## src/rtl/mem_arbiter_pkg.sv

```systemverilog
// Shared types for mem_arbiter: FSM state encoding and the owner identifiers
// used to route a completed transaction back to the requester that issued it.
package mem_arbiter_pkg;

    typedef enum logic [1:0] {
        IDLE  = 2'd0,
        ISSUE = 2'd1,
        WAIT  = 2'd2,
        RESP  = 2'd3
    } state_t;

    typedef enum logic {
        OWN_IC = 1'b0,
        OWN_DC = 1'b1
    } owner_t;

endpackage

```

## src/rtl/mem_arbiter_if.sv

```systemverilog
// Bundle of the icache, dcache and backing-memory handshakes around mem_arbiter.
// The arbiter connects through 'master' (it masters the memory port); the
// surrounding caches and memory model use 'slave'.
interface mem_arbiter_if #(
    parameter int ADDR_W = 32,
    parameter int DATA_W = 128
);
    logic              ic_req_valid;
    logic [ADDR_W-1:0] ic_req_addr;
    logic              ic_req_ready;
    logic              ic_resp_valid;
    logic [DATA_W-1:0] ic_resp_data;

    logic              dc_req_valid;
    logic [ADDR_W-1:0] dc_req_addr;
    logic              dc_req_we;
    logic [DATA_W-1:0] dc_req_wdata;
    logic              dc_req_ready;
    logic              dc_resp_valid;
    logic [DATA_W-1:0] dc_resp_data;

    logic              mem_req_valid;
    logic              mem_req_ready;
    logic [ADDR_W-1:0] mem_req_addr;
    logic              mem_req_we;
    logic [DATA_W-1:0] mem_req_wdata;
    logic              mem_resp_valid;
    logic [DATA_W-1:0] mem_resp_data;

    logic              busy;

    modport master (
        input  ic_req_valid, ic_req_addr,
        input  dc_req_valid, dc_req_addr, dc_req_we, dc_req_wdata,
        input  mem_req_ready, mem_resp_valid, mem_resp_data,
        output ic_req_ready, ic_resp_valid, ic_resp_data,
        output dc_req_ready, dc_resp_valid, dc_resp_data,
        output mem_req_valid, mem_req_addr, mem_req_we, mem_req_wdata,
        output busy
    );

    modport slave (
        output ic_req_valid, ic_req_addr,
        output dc_req_valid, dc_req_addr, dc_req_we, dc_req_wdata,
        output mem_req_ready, mem_resp_valid, mem_resp_data,
        input  ic_req_ready, ic_resp_valid, ic_resp_data,
        input  dc_req_ready, dc_resp_valid, dc_resp_data,
        input  mem_req_valid, mem_req_addr, mem_req_we, mem_req_wdata,
        input  busy
    );

endinterface

```

## src/rtl/mem_arb_grant.sv

```systemverilog
// Combinational grant selection between icache and dcache requests.
// MEM_ARB_RR_EN selects round-robin on ties; otherwise dcache always wins.
module mem_arb_grant
    import mem_arbiter_pkg::*;
(
    input  logic   ic_valid,
    input  logic   dc_valid,
    input  owner_t last_owner,
    output logic   grant_ic,
    output logic   grant_dc
);

`ifdef MEM_ARB_RR_EN
    // On a tie the requester that did not win the previous handshake goes first.
    always_comb begin
        grant_ic = 1'b0;
        grant_dc = 1'b0;
        if (ic_valid && dc_valid) begin
            grant_dc = (last_owner == OWN_IC);
            grant_ic = (last_owner == OWN_DC);
        end else begin
            grant_ic = ic_valid;
            grant_dc = dc_valid;
        end
    end
`else
    // Fixed priority has no history, so last_owner is deliberately left unread.
    owner_t unused_last_owner;
    assign unused_last_owner = last_owner;

    assign grant_dc = dc_valid;
    assign grant_ic = ic_valid & ~dc_valid;
`endif

endmodule

```

## src/rtl/mem_arbiter.sv

```systemverilog
// Shares the single backing-memory port between icache refills and dcache
// refill/write-back, one transaction in flight. Define MEM_ARB_RR_EN for round-robin.
module mem_arbiter
    import mem_arbiter_pkg::*;
#(
    parameter int ADDR_W = 32,
    parameter int DATA_W = 128
)(
    input logic           clk,
    input logic           reset,
    mem_arbiter_if.master bus
);

    state_t            state;
    owner_t            owner;
    owner_t            last_owner;
    logic [ADDR_W-1:0] addr_q;
    logic              we_q;
    logic [DATA_W-1:0] wdata_q;
    logic [DATA_W-1:0] resp_data_q;
    logic              mem_req_valid_q;
    logic              ic_resp_valid_q;
    logic              dc_resp_valid_q;
    logic              busy_q;
    logic              grant_ic;
    logic              grant_dc;
    logic              idle;

    assign idle = (state == IDLE);

`ifdef MEM_ARB_RR_EN
    // The owner register only changes on a handshake, so it already is last_owner.
    assign last_owner = owner;
`else
    assign last_owner = OWN_IC;
`endif

    mem_arb_grant u_grant (
        .ic_valid   (bus.ic_req_valid),
        .dc_valid   (bus.dc_req_valid),
        .last_owner (last_owner),
        .grant_ic   (grant_ic),
        .grant_dc   (grant_dc)
    );

    assign bus.ic_req_ready  = idle & grant_ic;
    assign bus.dc_req_ready  = idle & grant_dc;
    assign bus.ic_resp_valid = ic_resp_valid_q;
    assign bus.dc_resp_valid = dc_resp_valid_q;
    assign bus.ic_resp_data  = resp_data_q;
    assign bus.dc_resp_data  = resp_data_q;
    assign bus.mem_req_valid = mem_req_valid_q;
    assign bus.mem_req_addr  = addr_q;
    assign bus.mem_req_we    = we_q;
    assign bus.mem_req_wdata = wdata_q;
    assign bus.busy          = busy_q;

    // Transaction FSM; response pulses are raised on entry to RESP and
    // cleared by default so they last exactly one cycle.
    always_ff @(posedge clk or posedge reset) begin
        if (reset) begin
            state           <= IDLE;
            owner           <= OWN_IC;
            addr_q          <= '0;
            we_q            <= 1'b0;
            wdata_q         <= '0;
            resp_data_q     <= '0;
            mem_req_valid_q <= 1'b0;
            ic_resp_valid_q <= 1'b0;
            dc_resp_valid_q <= 1'b0;
            busy_q          <= 1'b0;
        end else begin
            ic_resp_valid_q <= 1'b0;
            dc_resp_valid_q <= 1'b0;
            case (state)
                IDLE: begin
                    if (grant_dc) begin
                        owner           <= OWN_DC;
                        addr_q          <= bus.dc_req_addr;
                        we_q            <= bus.dc_req_we;
                        wdata_q         <= bus.dc_req_wdata;
                        mem_req_valid_q <= 1'b1;
                        busy_q          <= 1'b1;
                        state           <= ISSUE;
                    end else if (grant_ic) begin
                        owner           <= OWN_IC;
                        addr_q          <= bus.ic_req_addr;
                        we_q            <= 1'b0;
                        wdata_q         <= '0;
                        mem_req_valid_q <= 1'b1;
                        busy_q          <= 1'b1;
                        state           <= ISSUE;
                    end
                end
                ISSUE: begin
                    if (bus.mem_req_ready) begin
                        mem_req_valid_q <= 1'b0;
                        if (we_q) begin
                            ic_resp_valid_q <= (owner == OWN_IC);
                            dc_resp_valid_q <= (owner == OWN_DC);
                            state           <= RESP;
                        end else begin
                            state <= WAIT;
                        end
                    end
                end
                WAIT: begin
                    if (bus.mem_resp_valid) begin
                        resp_data_q     <= bus.mem_resp_data;
                        ic_resp_valid_q <= (owner == OWN_IC);
                        dc_resp_valid_q <= (owner == OWN_DC);
                        state           <= RESP;
                    end
                end
                RESP: begin
                    busy_q <= 1'b0;
                    state  <= IDLE;
                end
                default: begin
                    busy_q <= 1'b0;
                    state  <= IDLE;
                end
            endcase
        end
    end

endmodule

```

## src/flat_wrapper.sv

```systemverilog
// flat-port wrapper written by rule: the top's interface ports become plain ports
module mem_arbiter_flat import mem_arbiter_pkg::*;
#(
    parameter int ADDR_W = 32,
    parameter int DATA_W = 128
)
  (clk, reset, bus_ic_req_valid, bus_ic_req_addr, bus_dc_req_valid, bus_dc_req_addr, bus_dc_req_we, bus_dc_req_wdata, bus_mem_req_ready, bus_mem_resp_valid, bus_mem_resp_data, bus_ic_req_ready, bus_ic_resp_valid, bus_ic_resp_data, bus_dc_req_ready, bus_dc_resp_valid, bus_dc_resp_data, bus_mem_req_valid, bus_mem_req_addr, bus_mem_req_we, bus_mem_req_wdata, bus_busy);
  mem_arbiter_if #(.ADDR_W(ADDR_W), .DATA_W(DATA_W)) bus_i ();
  input logic clk;
  input logic reset;
  input wire logic [$bits(bus_i.ic_req_valid)-1:0] bus_ic_req_valid;
  input wire logic [$bits(bus_i.ic_req_addr)-1:0] bus_ic_req_addr;
  input wire logic [$bits(bus_i.dc_req_valid)-1:0] bus_dc_req_valid;
  input wire logic [$bits(bus_i.dc_req_addr)-1:0] bus_dc_req_addr;
  input wire logic [$bits(bus_i.dc_req_we)-1:0] bus_dc_req_we;
  input wire logic [$bits(bus_i.dc_req_wdata)-1:0] bus_dc_req_wdata;
  input wire logic [$bits(bus_i.mem_req_ready)-1:0] bus_mem_req_ready;
  input wire logic [$bits(bus_i.mem_resp_valid)-1:0] bus_mem_resp_valid;
  input wire logic [$bits(bus_i.mem_resp_data)-1:0] bus_mem_resp_data;
  output wire logic [$bits(bus_i.ic_req_ready)-1:0] bus_ic_req_ready;
  output wire logic [$bits(bus_i.ic_resp_valid)-1:0] bus_ic_resp_valid;
  output wire logic [$bits(bus_i.ic_resp_data)-1:0] bus_ic_resp_data;
  output wire logic [$bits(bus_i.dc_req_ready)-1:0] bus_dc_req_ready;
  output wire logic [$bits(bus_i.dc_resp_valid)-1:0] bus_dc_resp_valid;
  output wire logic [$bits(bus_i.dc_resp_data)-1:0] bus_dc_resp_data;
  output wire logic [$bits(bus_i.mem_req_valid)-1:0] bus_mem_req_valid;
  output wire logic [$bits(bus_i.mem_req_addr)-1:0] bus_mem_req_addr;
  output wire logic [$bits(bus_i.mem_req_we)-1:0] bus_mem_req_we;
  output wire logic [$bits(bus_i.mem_req_wdata)-1:0] bus_mem_req_wdata;
  output wire logic [$bits(bus_i.busy)-1:0] bus_busy;
  assign bus_i.ic_req_valid = bus_ic_req_valid;
  assign bus_i.ic_req_addr = bus_ic_req_addr;
  assign bus_i.dc_req_valid = bus_dc_req_valid;
  assign bus_i.dc_req_addr = bus_dc_req_addr;
  assign bus_i.dc_req_we = bus_dc_req_we;
  assign bus_i.dc_req_wdata = bus_dc_req_wdata;
  assign bus_i.mem_req_ready = bus_mem_req_ready;
  assign bus_i.mem_resp_valid = bus_mem_resp_valid;
  assign bus_i.mem_resp_data = bus_mem_resp_data;
  assign bus_ic_req_ready = bus_i.ic_req_ready;
  assign bus_ic_resp_valid = bus_i.ic_resp_valid;
  assign bus_ic_resp_data = bus_i.ic_resp_data;
  assign bus_dc_req_ready = bus_i.dc_req_ready;
  assign bus_dc_resp_valid = bus_i.dc_resp_valid;
  assign bus_dc_resp_data = bus_i.dc_resp_data;
  assign bus_mem_req_valid = bus_i.mem_req_valid;
  assign bus_mem_req_addr = bus_i.mem_req_addr;
  assign bus_mem_req_we = bus_i.mem_req_we;
  assign bus_mem_req_wdata = bus_i.mem_req_wdata;
  assign bus_busy = bus_i.busy;
  mem_arbiter #(.ADDR_W(ADDR_W), .DATA_W(DATA_W)) u_core (.clk(clk), .reset(reset), .bus(bus_i));
endmodule
```

## config.mk

```make
export PLATFORM = ihp-sg13g2
export DESIGN_NAME = mem_arbiter_flat
export DESIGN_NICKNAME = d
export VERILOG_FILES = /design/src/rtl/mem_arbiter_pkg.sv /design/src/rtl/mem_arbiter_if.sv /design/src/rtl/mem_arb_grant.sv /design/src/rtl/mem_arbiter.sv /design/src/flat_wrapper.sv
export SDC_FILE = /design/constraint.sdc
export NUM_CORES = 1
export LEC_CHECK = 0
export BUFFER_PORTS_ARGS = -buffer_cell sg13g2_buf_2
export CAP_MARGIN = 15
export CORE_MARGIN = 24
export CORE_UTILIZATION = 35
export DETAILED_ROUTE_END_ITERATION = 8
export RECOVER_POWER = 100
export SYNTH_ARGS = -nofsm -noshare
export SYNTH_HDL_FRONTEND = slang
export SYNTH_SLANG_ARGS = --single-unit
```

## constraint.sdc

```tcl
create_clock -name clk -period 12.8 [get_ports clk]
set_input_delay 1.28 -clock clk [delete_from_list [all_inputs] [get_ports clk]]
set_output_delay 1.28 -clock clk [all_outputs]
set_load 0.01 [all_outputs]
```

==> metrics.txt, run 1 <==
core area=65200 sq um; Metal2 wire length=32400 um; measured slew at the worst slew-check pin=~0.41 ns; area leader, netlist=dfrbpq_1; GRT Total Usage=9.44%; fin crit period=2.96 ns; initial core utilization=between 30% and 40%; final hold violations=0; post-synthesis sequential area ratio=62.4%; gpl congestion=0.690; highest-delay cell along the critical path=nor4_1; maxcap violations=0; P&R area growth vs syn=30.5%; max-fanout violation count=0; CTS Buf Count=46; Layout fillers=3911; Setup Fix Bufs, Post-CTS=0; leakage power=~2400 nW; synthesized instance count=1096; n_taps=0; Clk Latency, worst-skew pair=0.31 ns; multi-input logic area=6020 sq um; cells along the critical path=buf_1 -> nor4_1 -> buf_1; clock power share=between 10% and 20%; prevailing post-synth register cell=dfrbpq_1; layout cell share with drive strength beyond 1=20.3%; Max Transition Viols Final=0; PortBufs=between 700 and 800; register area=14500 sq um; Clock Root Buffer=buf_8; Sw Ratio=27.4%; Final Util=a little under half; first-pass GRT wire length=97200 um; VDD IR-drop max=roughly 1.3 mV; crit path launch=bus_dc_req_valid; final setup fails=0; power share of the sequential group=52.3%; status=finished clean; synth unique cells=19; Hold Crit Depth=2; Crit path largest cell delay=0.16 ns; crit share post-route=23.2%; vias in the first global route=about 11000; Inserted Diodes=0; CP Max Fanout=6; Worst setup EP type=output port; 1st-iter DRT viols=429; Remaining DRCs=0; post-synthesis net count=1423; Hold Path Class=reg2reg; HPWL Detailed=60400 um; most common cell in the netlist=dfrbpq_1; # IOs=750; Initial DRT Pass Iterations=4; Critical Path AT=roughly 1.7 ns; #FFs+latches synth=296; Gate power share=27.8%; Worst EP required=~12 ns; DRT Wirelength=70400 um; synthesized area=around 23000 sq um; largest net degree at the start of global routing=9; internal power=2.81 mW; Synth top cells by count=dfrbpq_1 (296), mux2_1 (192), buf_1 (146); # hold bufs at CTS=0; RSZ-0062 raised after global routing=no; Fin Clk Skew=0.0126 ns; HP Start=u_core.bus.mem_req_wdata[52]$_DFFE_PP0P_; Slew HR=a little over four fifths; Metal3 WL=37100 um; warning count from the yosys run=1; Setup CP Type=in2out; Via density=5.59; global route overflow=0; Clock transition at path regs=0.02 ns; sw power=between 1 and 1.5 mW; # rows=67; die width=approximately 310 um; Syn Area/Cell=21.2 sq um; Antenna Violating Nets Remaining=0; FMAX=337 MHz; synth top area cells=dfrbpq_1 (62%), mux2_1 (15%), o21ai_1 (5.2%); Synth top area share=between 60% and 70%; Longest Clk Path Bufs=3; clock sink count=296; Most common cell on crit path=buf_1; routed wl Metal4=945 um; post-CTS sizing=0; Final #Nets=~2200; R2R cell count=8; Cell Pwr Density=128 nW/um^2; H-tree lvl count=3; Startpoint Class=input pin; initial antenna violation count=0; TritonCTS clock tree=done; vias after detailed routing=10300; routed length per instance=38.3 um; Die H=306 um; Die ar.=93500 sq um; Reg2Reg Launch Point=u_core.state[0]$_DFFE_PP0P_; Setup TNS Final=0 ns
-- registers in the layout (all words and copies together) (netlist names) --
name                      count
u_core.bus.mem_req_valid      1
u_core.bus.dc_resp_valid      1
u_core.bus.ic_resp_valid      1
u_core.bus.dc_resp_data     128
u_core.bus.mem_req_wdata    128
u_core.bus.mem_req_we         1
u_core.owner                  1
u_core.bus.mem_req_addr      32
u_core.state                  2
u_core.bus.busy               1
-- cells in the final DEF (no fill, tap or decap), drive strengths merged --
| cell type | n |
|---|---|
| dfrbpq | 296 |
| nor2 | 2 |
| nand2 | 3 |
| nor2b | 3 |
| buf | 940 |
| mux2 | 192 |
| nand3 | 130 |
| o21ai | 132 |
| inv | 133 |
| and2 | 2 |
| nor4 | 1 |
| a21o | 3 |
| nand3b | 2 |
-- power groups by stage --
| stage | logic (mW) | clock network [mW] | registers [mW] |
|---|---|---|---|
| 3_3_place_gp | 1.20 | 0 | 2.04 |
| 2_1_floorplan | 0.604 | 0 | 2.09 |
| 4_1_cts | 1.21 | 0.778 | 2.04 |
| 6_report | 1.08 | 0.773 | 2.03 |
| 3_5_place_dp | 1.21 | 0 | 2.05 |
| 5_1_grt | 1.18 | 0.813 | 2.07 |
-- through the flow --
| stage | hold WS, ns | setup WS, ns | area (sq um) | std cells | power [mW] |
|---|---|---|---|---|---|
| 6_report | 0.293 | 9.84 | 30300 | 1839 | 3.88 |
| 5_1_grt | 0.308 | 9.72 | 30300 | 1839 | 4.06 |
| 4_1_cts | 0.297 | 9.87 | 31100 | 1839 | 4.03 |
| 3_5_place_dp | 0.288 | 9.63 | 29100 | 1790 | 3.26 |
| 3_3_place_gp | 0.286 | 9.69 | 29100 | 1790 | 3.24 |
| 2_1_floorplan | 0.236 | 6.32 | 23200 | 1096 | 2.70 |
-- final timing paths --
check,end,slack [ns]
setup / recovery,bus_ic_req_ready,9.84
hold / removal,u_core.bus.mem_req_wdata[52]$_DFFE_PP0P_,0.29
setup reg to reg,u_core.bus.dc_resp_data[97]$_DFFE_PP0P_,10.67
hold reg to reg,u_core.bus.mem_req_wdata[52]$_DFFE_PP0P_,0.29
max in group asynchronous,u_core.bus.mem_req_addr[26]$_DFFE_PP0P_,10.36
min in group asynchronous,u_core.bus.mem_req_wdata[75]$_DFFE_PP0P_,1.41
-- critical path, delay by kind of cell --
family / cells / cell delay, ns
simple gates: 1 / 0.16
buf+inv: 2 / 0.25
-- cell type report --
class	instances	area share [%]
inverter	133	2.39
multi-input combinational	470	19.9
clock buffer	49	6.68
sequential	296	47.8
timing repair buffer	891	23.3
-- logic make-up (layout without fill, tap and decap cells) --
group / after synthesis / count (layout) / share of synthesized area, %
flops: 296 / 296 / 62.4
compound gates: 135 / 135 / 5.32
buf+inv: 330 / 1073 / 11.7
simple gates: 143 / 143 / 5.61
mux: 192 / 192 / 15.0
-- routing by layer --
| metal | global-route usage, % | vias up | share of wire, % |
|---|---|---|---|
| Metal5 | 0 | - | 0 |
| Metal4 | 0.0410 | 0 | 1.3 |
| Metal3 | 17.9 | 125 | 53 |
| Metal2 | 20.0 | 4915 | 46 |
| Metal1 | - | 5241 | - |
Power figures use the tool's default switching activity.
==> inputs of run 2 (changes only) <==
==> constraint.sdc (replaced) <==
create_clock -name clk -period 3 [get_ports clk]
set_input_delay 0.3 -clock clk [delete_from_list [all_inputs] [get_ports clk]]
set_output_delay 0.3 -clock clk [all_outputs]
set_load 0.01 [all_outputs]
==> run 2 against run 1 <==
- utilization about the same
- highest routed layer unchanged
- combinational power rose to 4.3 times the previous value
- critical path type is now reg2reg
- critical endpoint is now u_core.bus.mem_req_wdata[94]$_DFFE_PP0P_
- sequential power rose to 4.3 times the previous value
- die area unchanged
- worst hold slack worse by 0.13 ns
- largest cell class unchanged
- largest power group unchanged
- final area about the same
- flip-flop and latch count unchanged
- via count down 0.71%
- clock skew down 0.0043 ns
- cell count up 0.11%
- power rose to 4.3 times the previous value
- routed wire length up 0.29%
==> metrics.txt, run 2 (synthesis results as in run 1) <==
Die H=306 um (unchanged); Via density=5.54 (-0.82%); crit share post-route=61.6%; P&R area growth vs syn=30.5% (about the same); Worst setup EP type=register; Setup TNS Final=0 ns (unchanged); Worst Slack Setup Final=1.15 ns (-8.68 ns); RSZ-0062 raised after global routing=no; core area=65200 sq um (unchanged); Fin Clk Skew=0.00829 ns (-0.00432 ns); FMAX=541 MHz; HPWL Detailed=60700 um (+0.46%); vias after detailed routing=10200 (-0.71%); gpl congestion=0.674 (-2.3%); # IOs=750 (unchanged); 1st-iter DRT viols=537 (+25%); layout cell share with drive strength beyond 1=20.4% (+0.087 points); Cell Pwr Density=544 nW/um^2 (+330%); initial antenna violation count=0 (unchanged); CTS Buf Count=46 (unchanged); Hold Crit Depth=3 (+1); Setup CP Type=reg2reg; Longest Clk Path Bufs=3 (unchanged); Clk Latency, worst-skew pair=0.31 ns (about the same); VDD IR-drop max=5.92 mV (+350%); Remaining DRCs=0 (unchanged); status=finished clean; Clock transition at path regs=0.03 ns (about the same); # rows=67 (unchanged); vias in the first global route=11200 (-1.2%); fin crit period=1.85 ns; die width=306 um (unchanged); DRT Wirelength=70600 um (+0.29%); routed length per instance=38.4 um (+0.18%); largest net degree at the start of global routing=9 (unchanged); Slew HR=80.8% (-2.9 points); Max Transition Viols Final=0 (unchanged); H-tree lvl count=3 (unchanged); most common cell after layout, fill and taps aside=buf_1; dpl ws=1.15 ns (-8.48 ns); GRT Total Usage=9.51% (+0.070 points); max-fanout violation count=0 (unchanged); measured slew at the worst slew-check pin=0.482 ns (+0.0735 ns); maxcap violations=0 (unchanged); CP Max Fanout=8 (+2); Final #Nets=2167 (+0.092%); PortBufs=749 (unchanged); Layout fillers=3955 (+1.1%); most frequent cells in the layout=buf_1 (567), buf_2 (326), dfrbpq_1 (296); Die ar.=93500 sq um (unchanged); Antenna Violating Nets Remaining=0 (unchanged); post-CTS sizing=0 (unchanged); final hold violations=0 (unchanged); Worst EP required=3.18 ns (-8.34 ns); Clock Root Buffer=buf_8; global route overflow=0 (unchanged); TritonCTS clock tree=done; Initial DRT Pass Iterations=4 (unchanged); final setup fails=0 (unchanged); clock sink count=296 (unchanged); Startpoint Class=register; R2R cell count=7 (-1); leakage power=2360 nW (-0.37%); Inserted Diodes=0 (unchanged); Setup Fix Bufs, Post-CTS=0 (unchanged); n_taps=0 (unchanged); first-pass GRT wire length=97700 um (+0.42%); initial core utilization=35.7% (unchanged); # hold bufs at CTS=0 (unchanged); Critical Path AT=2.03 ns (+0.35 ns); Hold Path Class=in2reg
-- run 2: cell count changes in the layout (fill, tap and decap cells not counted), sizes merged --
| cell | previous run | this run |
|---|---|---|
| buf | 940 | 942 |
-- run 2: area by class of cell --
type | instances | area [sq um] | share of cell area [%]
inverters | 133 | 724 | 2.39
flip-flops and latches | 296 | 14500 | 47.8
multi-input cells | 470 | 6020 | 19.8
repair buffers | 893 | 7070 | 23.3
clock buffers | 49 | 2030 | 6.68
-- run 2: worst paths after layout --
check | start | endpoint | slack [ns]
hold reg to reg | u_core.bus.mem_req_wdata[18]$_DFFE_PP0P_ | u_core.bus.mem_req_wdata[18]$_DFFE_PP0P_ | 0.29
min in group asynchronous | reset | u_core.bus.mem_req_wdata[50]$_DFFE_PP0P_ | 0.61
max in group asynchronous | reset | u_core.bus.mem_req_wdata[114]$_DFFE_PP0P_ | 1.61
setup / recovery | u_core.state[1]$_DFFE_PP0P_ | u_core.bus.mem_req_wdata[94]$_DFFE_PP0P_ | 1.15
hold / removal | bus_dc_req_wdata[64] | u_core.bus.mem_req_wdata[64]$_DFFE_PP0P_ | 0.16
setup reg to reg | u_core.state[1]$_DFFE_PP0P_ | u_core.bus.mem_req_wdata[94]$_DFFE_PP0P_ | 1.15
-- run 2: critical path, stage by stage, from the launching register on --
cell      delay [ns]
dfrbpq_1        0.22
nor2_1          0.17
nor2b_1         0.38
buf_1           0.28
buf_1           0.17
buf_1           0.21
buf_1           0.20
o21ai_1         0.09
-- run 2: per-stage QoR --
stage	power (mW)	hold slack (ns)	utilization (%)	cell area, sq um	cells
final	16.5	0.159	46.6	30300	1841
after global routing	17.3	0.110	46.6	30300	1841
after CTS	17.2	0.122	47.8	31100	1841
after detailed placement	13.9	0.289	44.7	29100	1792
after global placement	13.8	0.287	44.7	29100	1792
after floorplan	11.4	0.236	-	23200	1096
-- run 2: per-layer routing --
metal | vias up | track usage (%) | wire length (um)
Metal3 | 95 | 17.7 | 36700
Metal5 | - | 0 | 0
Metal4 | 0 | 0.274 | 1590
Metal2 | 4868 | 20.3 | 32400
Metal1 | 5245 | - | -
-- run 2: where the power goes --
part           switching, mW  total [mW]  internal [mW]
Combinational           2.61        4.59           1.98
Clock                   1.13        3.29           2.15
Sequential             0.767        8.64           7.87
==> inputs of run 3 (changes only) <==
--- a/config.mk
+++ b/config.mk
@@ -5,11 +5,13 @@
 export SDC_FILE = /design/constraint.sdc
 export NUM_CORES = 1
 export LEC_CHECK = 0
+export ABC_AREA = 1
 export BUFFER_PORTS_ARGS = -buffer_cell sg13g2_buf_2
 export CAP_MARGIN = 15
 export CORE_MARGIN = 24
 export CORE_UTILIZATION = 35
 export DETAILED_ROUTE_END_ITERATION = 8
+export PLACE_DENSITY = 0.66
 export RECOVER_POWER = 100
 export SYNTH_ARGS = -nofsm -noshare
 export SYNTH_HDL_FRONTEND = slang
==> constraint.sdc (replaced) <==
create_clock -name clk -period 1.5 [get_ports clk]
set_input_delay 0.15 -clock clk [delete_from_list [all_inputs] [get_ports clk]]
set_output_delay 0.15 -clock clk [all_outputs]
set_load 0.01 [all_outputs]
==> run 3 against run 2 <==
- power is 99% higher
- area after synthesis increased by 4.2%
- utilization grew 5.1 points
- fmax up 37%
- combinational power rose by 98%
- critical endpoint is now u_core.bus.mem_req_wdata[121]$_DFFE_PP0P_
==> metrics.txt, run 3 <==
# rows=68 (+1.5%); Synth top area share=59.9% (-2.5 points); Setup TNS Final=0 ns (unchanged); CTS Buf Count=46 (unchanged); #FFs+latches synth=296 (unchanged); R2R cell count=8 (+1); Clock Root Buffer=buf_8; Worst Slack Setup Final=0.148 ns (-1.00 ns); gpl congestion=0.705 (+4.7%); DRT Wirelength=84300 um (+19%); post-CTS sizing=0 (unchanged); Die H=311 um (+1.7%); P&R area growth vs syn=44.2%; internal power=23.1 mW (+93%); Sw Ratio=29.4% (+2.1 points); sw power=9.64 mW (+110%); placed cell area=30100 sq um (+3.2%); area leader, netlist=dfrbpq_1; most common cell in the netlist=inv_1; # IOs=750 (unchanged); Max Transition Viols Final=0 (unchanged); Slew HR=89.7% (+8.9 points); Clk Latency, worst-skew pair=0.32 ns (about the same); prevailing post-synth register cell=dfrbpq_1; Longest Clk Path Bufs=3 (unchanged); TritonCTS clock tree=done; leakage power=2310 nW (-2.2%); final hold violations=0 (unchanged); clock power share=20.3% (+0.4 points); Worst setup EP type=register; most common cell after layout, fill and taps aside=buf_1; Clock transition at path regs=0.03 ns (about the same); vias in the first global route=13800 (+23%); Worst EP required=1.67 ns (-1.51 ns); HPWL Detailed=63500 um (+4.6%); Synth top cells by count=inv_1 (330), nand2_1 (327), o21ai_1 (323); Hold Crit Depth=3 (unchanged); Final #Nets=2825 (+30%); Inserted Diodes=0 (unchanged); Syn Area/Cell=16.2 sq um (-24%); register area=14500 sq um (unchanged); routed length per instance=33.7 um (-12%); dpl ws=0.253 ns (-0.894 ns); CP Max Fanout=8 (unchanged); warning count from the yosys run=1 (unchanged); first-pass GRT wire length=117000 um (+20%); Die ar.=96800 sq um (+3.5%); 1st-iter DRT viols=921 (+72%); Hold Path Class=in2reg; Reg2Reg Launch Point=u_core.state[1]$_DFFE_PP0P_; reg2reg end=u_core.bus.mem_req_wdata[121]$_DFFE_PP0P_; most frequent cells in the layout=buf_1 (595), inv_1 (331), buf_2 (328); post-route cell area=34900 sq um (+15%); Via density=5.49 (-1.0%); H-tree lvl count=3 (unchanged); crit share post-route=90.1% (+29 points); Antenna Violating Nets Remaining=0 (unchanged); layout cell share with drive strength beyond 1=15.4% (-5.0 points); core area=67600 sq um (+3.8%); n_taps=0 (unchanged); VDD IR-drop max=21.4 mV (+260%); Startpoint Class=register; Remaining DRCs=0 (unchanged); Layout fillers=3863 (-2.3%); synth top area cells=dfrbpq_1 (60%), o21ai_1 (12%), nand2_1 (9.8%); clock sink count=296 (unchanged); Fin Clk Skew=0.0131 ns (+0.00480 ns); Critical Path AT=1.52 ns (-0.51 ns); post-synthesis sequential area ratio=59.9% (-2.5 points); initial antenna violation count=0 (unchanged); RSZ-0062 raised after global routing=no; Cell Pwr Density=939 nW/um^2 (+72%); Setup CP Type=reg2reg; GRT Total Usage=10.8% (+1.3 points); status=finished clean; measured slew at the worst slew-check pin=0.259 ns (-0.223 ns); FF-to-FF setup slack=0.15 ns (-1.00 ns); largest net degree at the start of global routing=9 (unchanged); synthesized instance count=1495 (+36%); Gate power share=27.7% (about the same); post-synthesis net count=1822 (+28%); final setup fails=0 (unchanged); Hold EP=u_core.bus.dc_resp_data[110]$_DFFE_PP0P_; vias after detailed routing=13700 (+34%); multi-input logic area=5450 sq um (-9.4%); initial core utilization=35.8% (+0.15 points); HP Start=bus_mem_resp_data[110]; synthesized area=24200 sq um (+4.2%); fin crit period=1.35 ns (-0.496 ns); power share of the sequential group=52.1% (-0.2 points); Initial DRT Pass Iterations=5 (+1); maxcap violations=0 (unchanged); synth unique cells=20 (+1); total chip power=32.8 mW (+99%); die width=311 um (+1.7%); PortBufs=749 (unchanged); FMAX=740 MHz (+37%); max-fanout violation count=0 (unchanged); global route overflow=0 (unchanged)
[run 3: cell count changes after synthesis, sizes merged, moves of 3 or more]
cell | previous run | this run
o21ai | 132 | 323
buf | 197 | 202
mux2 | 192 | 0
nand3 | 130 | 1
a21oi | 0 | 4
nor3 | 0 | 3
inv | 133 | 332
nand2 | 3 | 328
[run 3: kinds of logic after synthesis]
family	Yosys count	synth area share (%)
buffers and inverters	534	17.6
AND/OR/NAND/NOR	337	10.2
AO/OA/AOI/OAI	328	12.3
flip-flops	296	59.9
[run 3: how the worst max path moves through the flow]
stage                                     start                                   endpoint  slack (ns)
global route        u_core.state[1]$_DFFE_PP0P_                           bus_dc_req_ready        0.02
CTS                 u_core.state[1]$_DFFE_PP0P_                           bus_dc_req_ready        0.11
floorplan                                 reset                u_core.bus.busy$_DFFE_PP0P_        0.50
finish              u_core.state[1]$_DFFE_PP0P_  u_core.bus.mem_req_wdata[121]$_DFFE_PP0P_        0.15
detailed placement  u_core.state[1]$_DFFE_PP0P_   u_core.bus.mem_req_wdata[71]$_DFFE_PP0P_        0.25
global placement    u_core.state[1]$_DFFE_PP0P_    u_core.bus.mem_req_addr[16]$_DFFE_PP0P_        0.34
[run 3: power by group through the flow]
stage	clock (mW)	combinational [mW]	sequential (mW)
after floorplan	0	4.66	17.2
after global placement	0	9.24	17.0
after detailed placement	0	9.40	17.1
after CTS	6.66	9.79	17.0
after global routing	6.99	9.87	17.3
final	6.64	9.08	17.1
[run 3: area by class of cell]
cell class                 count  share of cell area [%]
clock buffer                  49                    5.80
multi-input combinational    665                    15.6
inverter                     332                    5.19
timing repair buffer        1157                    31.9
sequential                   296                    41.5
[run 3: stage by stage]
step                      hold slack (ns)  utilization (%)  instances
final                              0.0290             51.7       2499
after global routing              0.00201             51.7       2499
after CTS                       0.0000878             52.9       2495
after detailed placement            0.251             44.4       2220
after global placement              0.245             44.4       2217
after floorplan                     0.226                -       1495
[run 3: per-layer routing]
layer | track usage (%) | vias up | wire, um
Metal1 | - | 6643 | -
Metal2 | 24.7 | 6594 | 40200
Metal3 | 18.7 | 460 | 40800
Metal4 | 0.179 | 16 | 3100
Metal5 | 0.0351 | - | 176
[run 3: timing repair]
| item | 4_1_cts | 5_1_grt |
|---|---|---|
| hold endpoints to repair | 226 | 4 |
| hold buffers | 226 | 4 |
| setup buffers | 0 | 0 |
[run 3: critical path, stage by stage (launching register included)]
cell and delay [ns]:
dfrbpq_1 0.22, nor2_2 0.12, inv_1 0.07, nor2_2 0.16, buf_8 0.14, buf_8 0.08, buf_1 0.08, buf_1 0.20
o21ai_1 0.13
